<file path="config.mk">
export PLATFORM = ihp-sg13g2
export DESIGN_NAME = lsu
export DESIGN_NICKNAME = d
export VERILOG_FILES = /design/src/rtl/lsu_pkg.sv /design/src/rtl/lsu_load_align.sv /design/src/rtl/lsu.sv
export SDC_FILE = /design/constraint.sdc
export NUM_CORES = 1
export LEC_CHECK = 0
export BUFFER_PORTS_ARGS = -buffer_cell sg13g2_buf_4
export CAP_MARGIN = 20
export CELL_PAD_IN_SITES_DETAIL_PLACEMENT = 0
export CELL_PAD_IN_SITES_GLOBAL_PLACEMENT = 1
export CORE_AREA = 24 24 186 189
export DETAILED_ROUTE_END_ITERATION = 12
export DIE_AREA = 0 0 210 213
export PLACE_DENSITY_LB_ADDON = 0.1
export SYNTH_ARGS = -nofsm -noshare
export SYNTH_HDL_FRONTEND = slang
export SYNTH_SLANG_ARGS = --single-unit
export TNS_END_PERCENT = 5
</file>
<file path="constraint.sdc">
create_clock -name clk -period 1.5 [get_ports clk]
set_input_delay 0.075 -clock clk [delete_from_list [all_inputs] [get_ports clk]]
set_output_delay 0.075 -clock clk [all_outputs]
set_load 0.01 [all_outputs]
</file>
<file path="src/rtl/lsu_pkg.sv">
// Shared RV32I load/store width codes, FSM state type and request legality check.
package lsu_pkg;

  localparam logic [2:0] F3_B  = 3'b000;
  localparam logic [2:0] F3_H  = 3'b001;
  localparam logic [2:0] F3_W  = 3'b010;
  localparam logic [2:0] F3_BU = 3'b100;
  localparam logic [2:0] F3_HU = 3'b101;

  typedef enum logic [1:0] {
    IDLE,
    ISSUE,
    WAIT,
    RESP
  } state_e;

  // 1 when the request is illegal for its direction or misaligned for its width.
  function automatic logic req_bad(input logic we, input logic [2:0] f3, input logic [1:0] a);
    logic legal;
    logic mis;
    case (f3)
      F3_B, F3_H, F3_W: legal = 1'b1;
      F3_BU, F3_HU:     legal = !we;
      default:          legal = 1'b0;
    endcase
    mis = ((f3[1:0] == 2'b01) && a[0]) || ((f3[1:0] == 2'b10) && (a != 2'b00));
    return !legal || mis;
  endfunction

endpackage

</file>
<file path="src/rtl/lsu_load_align.sv">
// Picks the addressed byte/halfword out of a RAM word and extends it per funct3.
module lsu_load_align
  import lsu_pkg::*;
(
  input  logic [31:0] rdata,
  input  logic [1:0]  addr_lo,
  input  logic [2:0]  funct3,
  output logic [31:0] result
);

  logic [7:0]  byte_sel;
  logic [15:0] half_sel;

  always_comb begin
    case (addr_lo)
      2'd0:    byte_sel = rdata[7:0];
      2'd1:    byte_sel = rdata[15:8];
      2'd2:    byte_sel = rdata[23:16];
      default: byte_sel = rdata[31:24];
    endcase
    half_sel = addr_lo[1] ? rdata[31:16] : rdata[15:0];

    case (funct3)
      F3_B:    result = {{24{byte_sel[7]}}, byte_sel};
      F3_BU:   result = {24'd0, byte_sel};
      F3_H:    result = {{16{half_sel[15]}}, half_sel};
      F3_HU:   result = {16'd0, half_sel};
      default: result = rdata;
    endcase
  end

endmodule

</file>
<file path="src/rtl/lsu.sv">
// Single-outstanding load/store unit between a core request port and a byte-lane word RAM.
module lsu
  import lsu_pkg::*;
(
  input  logic        clk,
  input  logic        rst,
  input  logic        req_valid,
  output logic        req_ready,
  input  logic        req_we,
  input  logic [2:0]  req_funct3,
  input  logic [31:0] req_addr,
  input  logic [31:0] req_wdata,
  output logic        rsp_valid,
  output logic [31:0] rsp_rdata,
  output logic        rsp_err,
  output logic [31:0] mem_addr,
  output logic        mem_read,
  output logic [3:0]  mem_write,
  output logic [31:0] mem_wdata,
  input  logic [31:0] mem_rdata
);

  state_e      state_q, state_d;
  logic        we_q, we_d;
  logic [2:0]  funct3_q, funct3_d;
  logic [31:0] addr_q, addr_d;
  logic [31:0] mem_wdata_q, mem_wdata_d;
  logic [3:0]  mem_write_q, mem_write_d;
  logic        mem_read_q, mem_read_d;
  logic        req_ready_q, req_ready_d;
  logic        rsp_valid_q, rsp_valid_d;
  logic        rsp_err_q, rsp_err_d;
  logic [31:0] rsp_rdata_q, rsp_rdata_d;

  logic [3:0]  st_strb;
  logic [31:0] st_data;
  logic [31:0] ld_result;

  lsu_load_align u_align (
    .rdata   (mem_rdata),
    .addr_lo (addr_q[1:0]),
    .funct3  (funct3_q),
    .result  (ld_result)
  );

  // Store lane placement is computed from the live request so strobes are ready at ISSUE.
  always_comb begin
    case (req_funct3[1:0])
      2'b00: begin
        st_strb = 4'b0001 << req_addr[1:0];
        st_data = {4{req_wdata[7:0]}};
      end
      2'b01: begin
        st_strb = req_addr[1] ? 4'b1100 : 4'b0011;
        st_data = {2{req_wdata[15:0]}};
      end
      default: begin
        st_strb = 4'b1111;
        st_data = req_wdata;
      end
    endcase
  end

  always_comb begin
    state_d     = state_q;
    we_d        = we_q;
    funct3_d    = funct3_q;
    addr_d      = addr_q;
    mem_wdata_d = mem_wdata_q;
    mem_write_d = '0;
    mem_read_d  = 1'b0;
    rsp_valid_d = 1'b0;
    rsp_err_d   = rsp_err_q;
    rsp_rdata_d = rsp_rdata_q;

    case (state_q)
      IDLE: begin
        if (req_valid) begin
          we_d     = req_we;
          funct3_d = req_funct3;
          addr_d   = req_addr;
          if (req_bad(req_we, req_funct3, req_addr[1:0])) begin
            state_d     = RESP;
            rsp_valid_d = 1'b1;
            rsp_err_d   = 1'b1;
            rsp_rdata_d = '0;
          end else begin
            state_d     = ISSUE;
            mem_read_d  = !req_we;
            mem_write_d = req_we ? st_strb : 4'b0000;
            mem_wdata_d = st_data;
          end
        end
      end
      ISSUE: begin
        if (we_q) begin
          state_d     = RESP;
          rsp_valid_d = 1'b1;
          rsp_err_d   = 1'b0;
          rsp_rdata_d = '0;
        end else begin
          state_d = WAIT;
        end
      end
      WAIT: begin
        state_d     = RESP;
        rsp_valid_d = 1'b1;
        rsp_err_d   = 1'b0;
        rsp_rdata_d = ld_result;
      end
      default: state_d = IDLE;
    endcase

    req_ready_d = (state_d == IDLE);
  end

  always_ff @(posedge clk) begin
    if (rst) begin
      state_q     <= IDLE;
      we_q        <= 1'b0;
      funct3_q    <= '0;
      addr_q      <= '0;
      mem_wdata_q <= '0;
      mem_write_q <= '0;
      mem_read_q  <= 1'b0;
      req_ready_q <= 1'b1;
      rsp_valid_q <= 1'b0;
      rsp_err_q   <= 1'b0;
      rsp_rdata_q <= '0;
    end else begin
      state_q     <= state_d;
      we_q        <= we_d;
      funct3_q    <= funct3_d;
      addr_q      <= addr_d;
      mem_wdata_q <= mem_wdata_d;
      mem_write_q <= mem_write_d;
      mem_read_q  <= mem_read_d;
      req_ready_q <= req_ready_d;
      rsp_valid_q <= rsp_valid_d;
      rsp_err_q   <= rsp_err_d;
      rsp_rdata_q <= rsp_rdata_d;
    end
  end

  assign req_ready = req_ready_q;
  assign rsp_valid = rsp_valid_q;
  assign rsp_err   = rsp_err_q;
  assign rsp_rdata = rsp_rdata_q;
  assign mem_addr  = addr_q;
  assign mem_read  = mem_read_q;
  assign mem_write = mem_write_q;
  assign mem_wdata = mem_wdata_q;

endmodule
</file>
==> metrics.md, run 1 <==
| Metric | Value |
|---|---|
| Initial Utilization | `0.391` |
| CTS tree | `done` |
| Comb power frac | `0.150` |
| Via density | `roughly 5.5` |
| Pwr/cell area | `499 nW/um2` |
| Worst EP arrival | `1530 ps` |
| Routability Congestion | `a little under 0.6` |
| Global-route congestion overflow total | `0` |
| Setup crit end kind | `register` |
| Count of final setup violators | `0` |
| Rel. slew slack | `0.828` |
| Req. time, crit path | `1670 ps` |
| Slew @ Worst Pin | `about 430 ps` |
| First-pass GRT wire length | `42.8 mm` |
| Switching power | `1.48 mW` |
| Final TNS setup | `0 ps` |
| WS Path Type | `in2reg` |
| Post-synthesis mux area share | `0.0673` |
| Clock sink total | `110` |
| Area delta synth->final | `55.0%` |
| Rows | `43` |
| Max-cap viol count | `0` |
| Worst-path clk slew | `30 ps` |
| FF-to-FF setup slack | `about 140 ps` |
| F_max | `733 MHz` |
| DIE HEIGHT | `213 um` |
| Skew-Pair Late Insertion Delay | `approximately 300 ps` |
| Port Buffers | `206` |
| Reg2Reg Depth | `6` |
| Combinational family with the most area after synthesis | `simple AND/OR/NAND/NOR gates` |
| Outcome | `complete, but fails checks` |
| Worst path cell trace | `dlygate4sd3_1 > buf_4 > a221oi_1 > or2_1 > buf_2 > buf_1 > a21oi_1 > nor3_1` |
| Post-CTS sizing | `0` |
| Final Hold Vio Count | `0` |
| Cell-internal power | `6.46 mW` |
| Worst Skew | `4.41 ps` |
| Fill count | `1365` |
| Maximum vdd ir drop | `8.61 mV` |
| Crit-path max FO | `8` |
| Syn avg cell area | `between 15 and 20 um2` |
| Final antenna-violating net count | `0` |
| Root Driver | `buf_8` |
| H-tree depth | `4` |
| RSZ-0062 raised after global routing | `no` |
| Vias in the first global route | `between 5000 and 6000` |
| Tapcell Cnt | `0` |
| Total track usage | `0.0848` |
| Sw frac | `0.186` |
| Failing checks | `fanout limit` |
| Post-Synthesis Cell Area | `a little over 10000 um2` |
| Crit-path max cell delay | `between 300 and 400 ps` |
| Pins over their fanout limit | `1` |
| Initial antenna violation count | `0` |
| Crit start category | `primary input` |
| Die Width | `210 um` |
| Reg power frac | `0.544` |
| CTS Buf Count | `17` |
| Worst path depth | `8` |
| Share of cells above drive strength 1 | `0.229` |
| CP startpoint | `req_funct3[0]` |
| Placeable Area | `26300 um2` |
| Max Buffers Root-to-Sink | `2` |
| Gate Count Post-Synth | `619` |
| Worst Path Buf+Inv | `4` |
| I/O pin count | `207` |
| Post-synthesis sequential area ratio | `0.525` |
| Part of the power in the clock network | `0.306` |
| Post-synthesis xor/xnor area fraction | `0` |
| Die area | `44700 um2` |
| Final nets | `approximately 1100` |
| DR WL/cell | `28.0 um` |
| Final period util | `0.909` |
| Hpwl dp | `about 23 mm` |
| Leakage power | `779 nW` |
| Crit-path leading delay family | `buffers and inverters` |
| Type of the worst min-delay path | `in2reg` |
| Reg2reg end | `mem_addr[16]$_SDFFE_PP0P_` |
| Register bit count reported by yosys | `110` |
| Pre-CTS setup slack | `157 ps` |
| Final Critical Period | `1360 ps` |
| Largest net degree at the start of global routing | `17` |
| FF-to-FF Start | `state_q[1]$_SDFF_PP0_` |
| Simple-gate share of the synthesized area | `0.216` |
| Synth warnings | `1` |
| DRC Markers | `0` |
| Slowest CP cell | `dlygate4sd3_1` |
| Final hold slack | `just under 20 ps` |
| Slack of the critical path | `136 ps` |
| Drt pass-1 iters | `5` |
| Vias | `5604` |
| Initial DRC Count | `slightly below 300` |
| CP Capture Point | `mem_wdata[16]$_SDFFE_PP0P_` |
| Antenna fix cells | `0` |
| Synth unique cells | `29` |
| Compound-Gate Fraction of Synth Area | `0.137` |
| Final WL | `28.8 mm` |
| Pins Over Slew Limit | `0` |
==> worst min-delay path, cell delays in order <==
cell     delay, ps
buf_4           60
o21ai_1         90
o21ai_1         60
==> metal layers <==
| layer | global-route usage | vias to the layer above | routed length (um) | part of all wire |
|---|---|---|---|---|
| Metal1 | - | 2947 | - | - |
| Metal2 | 0.210 | 2577 | 15300 | 0.53 |
| Metal3 | 0.137 | 78 | 13100 | 0.45 |
| Metal4 | 0.000889 | 2 | 386 | 0.013 |
| Metal5 | 0 | - | 4 | 0.00014 |
==> synthesized netlist by cell type <==
cell type,count,area (um2)
nor2_1,6,43.5
a221oi_1,8,116
nand2_1,97,704
nand2b_1,9,81.6
o21ai_1,35,318
buf_1,35,254
nor4_1,1,10.9
buf_2,19,172
nand4_1,2,21.8
a21oi_1,92,835
tiehi,1,7.26
nor3_2,1,16.3
and3_1,1,12.7
nor3_1,36,327
buf_4,5,72.6
nor4_2,1,21.8
dfrbpq_1,110,5390
mux4_1,1,38.1
a21o_1,9,114
nor2_2,1,10.9
or4_1,1,14.5
a22oi_1,2,21.7
nor2b_1,12,109
nand3_1,58,526
nand3b_1,14,178
mux2_1,36,653
and2_1,15,136
or2_1,1,9.07
inv_1,10,54.4
==> per-stage QoR <==
step                      instance area [um2]  utilization  power (mW)  cells
after floorplan                         11100            -        4.86    728
after global placement                  14100        0.538        5.42    947
after detailed placement                14100        0.538        5.44    947
after CTS                               15900        0.605        8.02   1028
after global routing                    15900        0.605        8.22   1028
final                                   15900        0.605        7.95   1028
==> layout make-up <==
class,count,area (um2),area share
timing repair buffer,340,4590,0.289
tie,110,798,0.0502
clock inverter,2,10.9,0.000684
clock buffer,17,749,0.0471
sequential,110,5390,0.339
multi-input combinational,439,4320,0.271
inverter,10,54.4,0.00342
==> kinds of logic after synthesis <==
family | Yosys count
simple gates | 256
flops | 110
compound gates | 146
buf+inv | 69
mux | 37
other cells | 1
==> power by group through the flow <==
| stage | Clock, mW | Sequential [mW] | Combinational, mW |
|---|---|---|---|
| final | 2.43 | 4.32 | 1.19 |
| after global routing | 2.59 | 4.34 | 1.29 |
| after CTS | 2.50 | 4.32 | 1.19 |
| after detailed placement | 0 | 4.36 | 1.08 |
| after global placement | 0 | 4.36 | 1.07 |
| after floorplan | 0 | 4.36 | 0.494 |
==> state kept, by name (all words and copies together) (netlist names) <==
register,cells
req_ready,1
rsp_rdata,32
mem_write,4
rsp_valid,1
mem_wdata,32
state_q,2
funct3_q,3
mem_read,1
mem_addr,32
we_q,1
rsp_err,1
==> worst min path at each step <==
stage,endpoint,cells past startpoint,slack (ps),from
final,rsp_rdata[4]$_SDFFE_PP0P_,3,20,mem_rdata[4]
after global routing,rsp_rdata[5]$_SDFFE_PP0P_,3,10,mem_rdata[5]
after CTS,rsp_rdata[4]$_SDFFE_PP0P_,3,9,mem_rdata[4]
after detailed placement,mem_read$_SDFF_PP0_,2,230,req_we
after global placement,mem_read$_SDFF_PP0_,2,230,req_we
after floorplan,mem_read$_SDFF_PP0_,1,140,req_we
==> repair_timing <==
action	4_1_cts	5_1_grt
endpoints found under the hold margin	68	0
hold buffers	62	0
setup buffers	0	0
==> cell usage in the layout, fill, tap and decap left out, types with 14 or more instances in the layout <==
master and n:
a21oi_1 92, and2_1 15, buf_1 63, buf_16 16, buf_4 207, dfrbpq_1 110, dlygate4sd3_1 62, mux2_1 36
nand2_1 97, nand3_1 58, nand3b_1 14, nor3_1 36, o21ai_1 35, tiehi 110
(Power assumes the default switching activity.)
==> run 2, diff against run 1 <==
Settings changed: CORE_AREA 24 24 186 189 to 24 24 197 200, DIE_AREA 0 0 210 213 to 0 0 221 224, SKIP_LAST_GASP from default to 1.
==> run 2 against run 1 <==
  * The flow still finishes with violations (fanout limit)
  * Clock power hardly changed
  * Power up 0.63%
  * Die area up 11%
  * Wire length increased by 3.9%
  * Register-to-register slack improved by 120 ps
  * Non-clock buffer count increased by 15
  * Flip-flop and latch count is the same
  * Utilization down 5.9 points
  * Clock-buffer cell count did not move
  * Critical path type unchanged
  * Critical endpoint is now mem_wdata[30]$_SDFFE_PP0P_
  * Largest power group unchanged
  * Highest routed layer is now Metal4
==> metrics.md, run 2 (synthesized netlist as in run 1, its figures left out) <==
| Metric | Value |
|---|---|
| Outcome | `complete, but fails checks` |
| Failing checks | `fanout limit` |
| CTS Buf Count | `17` |
| Worst-path clk slew | `30 ps` |
| Pre-CTS setup slack | `202 ps` |
| Crit start category | `primary input` |
| Final antenna-violating net count | `0` |
| Vias | `5617` |
| Max Buffers Root-to-Sink | `2` |
| Number of hold buffers added after CTS | `65` |
| I/O pin count | `207` |
| DRC Markers | `0` |
| Drt pass-1 iters | `4` |
| Die Width | `221 um` |
| Maximum vdd ir drop | `13.1 mV` |
| Worst path cell trace | `dlygate4sd3_1 > buf_4 > a221oi_1 > or2_1 > buf_2 > buf_1 > nand3_1 > a21oi_1` |
| Crit-path max FO | `8` |
| Global-route congestion overflow total | `0` |
| Tot Pwr | `8.00 mW` |
| Slack of the critical path | `73.7 ps` |
| WS Path Type | `in2reg` |
| Max-cap viol count | `0` |
| Final Hold Vio Count | `0` |
| Count of final setup violators | `0` |
| Slowest CP cell | `dlygate4sd3_1` |
| Top Metal Used | `Metal4` |
| DR WL/cell | `28.7 um` |
| Initial Utilization | `0.349` |
| Final hold slack | `roughly 15 ps` |
| Die area | `49500 um2` |
| Rel. slew slack | `0.841` |
| Initial DRC Count | `245` |
| Skew-Pair Late Insertion Delay | `roughly 300 ps` |
| Type of the worst min-delay path | `in2reg` |
| Largest net degree at the start of global routing | `17` |
| Vias in the first global route | `6099` |
| Antenna fix cells | `0` |
| Worst Path Buf+Inv | `4` |
| Post-Layout Cell Count | `1043` |
| Worst Skew | `~3.8 ps` |
| Metal4 wire len | `868 um` |
| Final WL | `29.9 mm` |
| Setup crit end kind | `register` |
| DIE HEIGHT | `224 um` |
| H-tree depth | `4` |
| Placed instance count | `roughly 960` |
| Pins over their fanout limit | `1` |
| Req. time, crit path | `1670 ps` |
| Slew @ Worst Pin | `400 ps` |
| Clock sink total | `110` |
| Finished Cell Area | `16000 um2` |
| Placeable Area | `29400 um2` |
| Final nets | `about 1100` |
| Metal2 WL | `15.9 mm` |
| Final Critical Period | `1430 ps` |
| Via density | `5.39` |
| FF-to-FF setup slack | `260 ps` |
| RSZ-0062 raised after global routing | `no` |
| Final Util | `0.546` |
| Highest-count cells in the layout ignoring fill and taps | `buf_4, dfrbpq_1, tiehi` |
| Crit-path max cell delay | `around 380 ps` |
| Placement-stage cell area | `14200 um2` |
| Post-CTS sizing | `0` |
| Hpwl dp | `24.7 mm` |
| Total track usage | `0.0814` |
| Final TNS setup | `0 ps` |
| Postcts setup bufs | `0` |
| F_max | `701 MHz` |
| Most common library cell in the layout ignoring fill and taps | `buf_4` |
| Pins Over Slew Limit | `0` |
| Root Driver | `buf_8` |
| First-pass GRT wire length | `45.3 mm` |
| Metal3 WL | `13.2 mm` |
| Share of cells above drive strength 1 | `0.227` |
| Tapcell Cnt | `0` |
| CTS tree | `done` |
| Crit-path leading delay family | `buffers and inverters` |
| Final period util | `0.951` |
| Leakage power | `between 900 and 1000 nW` |
| Worst EP arrival | `1590 ps` |
| Port Buffers | `just over 200` |
| Pwr/cell area | `~500 nW/um2` |
| Area delta synth->final | `56.3%` |
| Rows | `45` |
| Routability Congestion | `between 0.5 and 0.6` |
| Initial antenna violation count | `0` |
[run 2: cell types whose count changed in the layout (fill, tap and decap cells not counted), sizes merged]
cell | before | now
buf | 295 | 307
dlygate4sd3 | 62 | 65
[run 2: layout make-up]
class	instances	area, um2
Multi-Input combinational cell	439	4320
Sequential cell	110	5390
Clock inverter	2	10.9
Timing Repair Buffer	355	4730
Inverter	10	54.4
Fill cell	1618	13300
Clock buffer	17	749
Tie cell	110	798
[run 2: path summary, 6_finish.rpt]
path	from	endpoint	depth (start not counted)
worst min register to register	mem_wdata[11]$_SDFFE_PP0P_	mem_wdata[11]$_SDFFE_PP0P_	2
worst max-delay path	req_addr[0]	mem_wdata[30]$_SDFFE_PP0P_	8
worst min-delay path	mem_rdata[16]	rsp_rdata[16]$_SDFFE_PP0P_	3
worst max register to register	state_q[0]$_SDFF_PP0_	rsp_rdata[19]$_SDFFE_PP0P_	6
[run 2: worst min-delay path: stages]
cell and delay [ps]:
buf_4 70, nand2_1 40, nand3_1 90
[run 2: routing by layer]
| layer | up-vias | GRT usage |
|---|---|---|
| Metal5 | - | 0 |
| Metal4 | 0 | 0.000612 |
| Metal1 | 2979 | - |
| Metal2 | 2531 | 0.205 |
| Metal3 | 107 | 0.128 |
[run 2: report_power, final]
part | internal (mW) | switching [mW]
Sequential | 4.24 | 0.0856
Combinational | 0.640 | 0.574
Clock | 1.60 | 0.858
Total | 6.48 | 1.52
==> run 3, diff against run 2 <==
Settings changed: GPL_TIMING_DRIVEN from default to 0, HOLD_SLACK_MARGIN from default to 0.05.
==> run 3 against run 2 <==
  * The flow still finishes with violations (fanout limit)
  * Global-route usage is 0.53 points higher
  * Critical path depth grew 2
  * Cell count rose by 2.1%
  * Largest cell class unchanged
==> metrics.md, run 3 (synthesized netlist as in run 1, its figures left out) <==
| Metric | Value |
|---|---|
| Outcome | `complete, but fails checks` |
| Failing checks | `fanout limit` |
| Pre-CTS setup slack | `3.07 ps` |
| DRC Markers | `0` |
| Final Util | `0.552` |
| Total track usage | `0.0867` |
| Port Buffers | `204` |
| H-tree depth | `4` |
| Area delta synth->final | `58.2%` |
| Skew-Pair Late Insertion Delay | `300 ps` |
| First-pass GRT wire length | `~47 mm` |
| Final nets | `1168` |
| Worst EP arrival | `between 1500 and 2000 ps` |
| Initial DRC Count | `301` |
| Type of the worst min-delay path | `in2reg` |
| Die Width | `between 200 and 250 um` |
| Initial antenna violation count | `0` |
| Via density | `between 5 and 6` |
| Fill count | `about 1600` |
| Die area | `49500 um2` |
| Final period util | `0.966` |
| Postcts setup bufs | `0` |
| Placed instance count | `977` |
| Pins over their fanout limit | `1` |
| CTS tree | `done` |
| DR WL/cell | `30.4 um` |
| Largest net degree at the start of global routing | `17` |
| Worst-path clk slew | `approximately 30 ps` |
| Req. time, crit path | `1680 ps` |
| RSZ-0062 raised after global routing | `yes` |
| Final Hold Vio Count | `0` |
| DIE HEIGHT | `about 220 um` |
| Placement-stage cell area | `roughly 14000 um2` |
| Slack of the critical path | `approximately 50 ps` |
| Finished Cell Area | `about 16000 um2` |
| Tapcell Cnt | `0` |
| Global-route congestion overflow total | `0` |
| Worst Skew | `between 2 and 2.5 ps` |
| Leakage power | `954 nW` |
| Final Critical Period | `1450 ps` |
| Share of cells above drive strength 1 | `0.236` |
| Crit-path max FO | `8` |
| Max Buffers Root-to-Sink | `2` |
| Antenna fix cells | `0` |
| Max-cap viol count | `0` |
| CTS Buf Count | `17` |
| Initial Utilization | `0.349` |
| Pwr/cell area | `494 nW/um2` |
| Hpwl dp | `26.7 mm` |
| Slew @ Worst Pin | `336 ps` |
| Highest-count cells in the layout ignoring fill and taps | `buf_4, dfrbpq_1, tiehi` |
| Pins Over Slew Limit | `0` |
| Drt pass-1 iters | `4` |
| F_max | `slightly below 700 MHz` |
| Crit start category | `primary input` |
| Root Driver | `buf_8` |
| Routability Congestion | `0.589` |
| Post-Layout Cell Count | `1065` |
| I/O pin count | `207` |
| Count of final setup violators | `0` |
| Vias in the first global route | `roughly 6200` |
| Clock sink total | `110` |
| Worst path cell trace | `dlygate4sd3_1 > buf_4 > nor4_2 > or4_1 > buf_4 > buf_1 > buf_2 > buf_1 > nand3_1 > nand3_1` |
| Final WL | `32.4 mm` |
| Rel. slew slack | `0.866` |
| Most common library cell in the layout ignoring fill and taps | `buf_4` |
| WS Path Type | `in2reg` |
| Placeable Area | `29400 um2` |
| Final antenna-violating net count | `0` |
| Crit-path max cell delay | `approximately 380 ps` |
| Rows | `45` |
| Vias | `5794` |
| Setup crit end kind | `register` |
| Slowest CP cell | `dlygate4sd3_1` |
| Maximum vdd ir drop | `5.10 mV` |
## run 3: cell types whose count changed in the layout (fill, tap and decap cells not counted), sizes merged
cell | previous run | this run
buf | 307 | 325
dlygate4sd3 | 65 | 69
## run 3: worst max-delay path: cells and delay by family
kind | cells | cell delay (ps)
buf+inv | 6 | 1070
simple gates | 4 | 470
## run 3: per-layer routing
metal | vias to the layer above | GRT usage | wire (um)
Metal5 | - | 0 | 0
Metal3 | 99 | 0.138 | 14300
Metal1 | 3028 | - | -
Metal4 | 0 | 0.00175 | 561
Metal2 | 2667 | 0.214 | 17600
## run 3: final timing paths
path	startpoint	slack [ps]	cells after the start	to
setup / recovery	req_addr[1]	50	10	rsp_rdata[26]$_SDFFE_PP0P_
hold / removal	req_addr[0]	70	4	mem_write[0]$_SDFF_PP0_
setup reg to reg	mem_addr[1]$_SDFFE_PP0P_	80	9	rsp_rdata[20]$_SDFFE_PP0P_
hold reg to reg	rsp_rdata[2]$_SDFFE_PP0P_	290	2	rsp_rdata[2]$_SDFFE_PP0P_
## run 3: cell type report
cell class | count | area (um2) | share of cell area
multi-input combinational | 439 | 4320 | 0.266
sequential | 110 | 5390 | 0.332
clock buffer | 17 | 749 | 0.0461
buffer | 59 | 499 | 0.0307
clock inverter | 2 | 10.9 | 0.000670
inverter | 10 | 54.4 | 0.00335
timing repair buffer | 318 | 4420 | 0.272
tie | 110 | 798 | 0.0492
## run 3: report_power, final
group          internal, mW  switching, mW
Combinational         0.655          0.621
Sequential             4.24         0.0733
Clock                  1.60          0.842
## run 3: per-stage QoR
| step | setup TNS (ps) | total power [mW] | hold WS [ps] |
|---|---|---|---|
| 3_3_place_gp | 0 | 5.44 | 245 |
| 3_5_place_dp | 0 | 5.51 | 251 |
| 4_1_cts | 0 | 8.09 | 50.9 |
| 2_1_floorplan | 0 | 4.86 | 136 |
| 5_1_grt | -451 | 8.32 | 59.6 |
| 6_report | 0 | 8.03 | 70.5 |
## run 3: timing repair
item                       CTS  global route
setup endpoints to repair    1            26
hold buffers                68             1
gates resized for setup      1             2
hold endpoints to repair    73             1
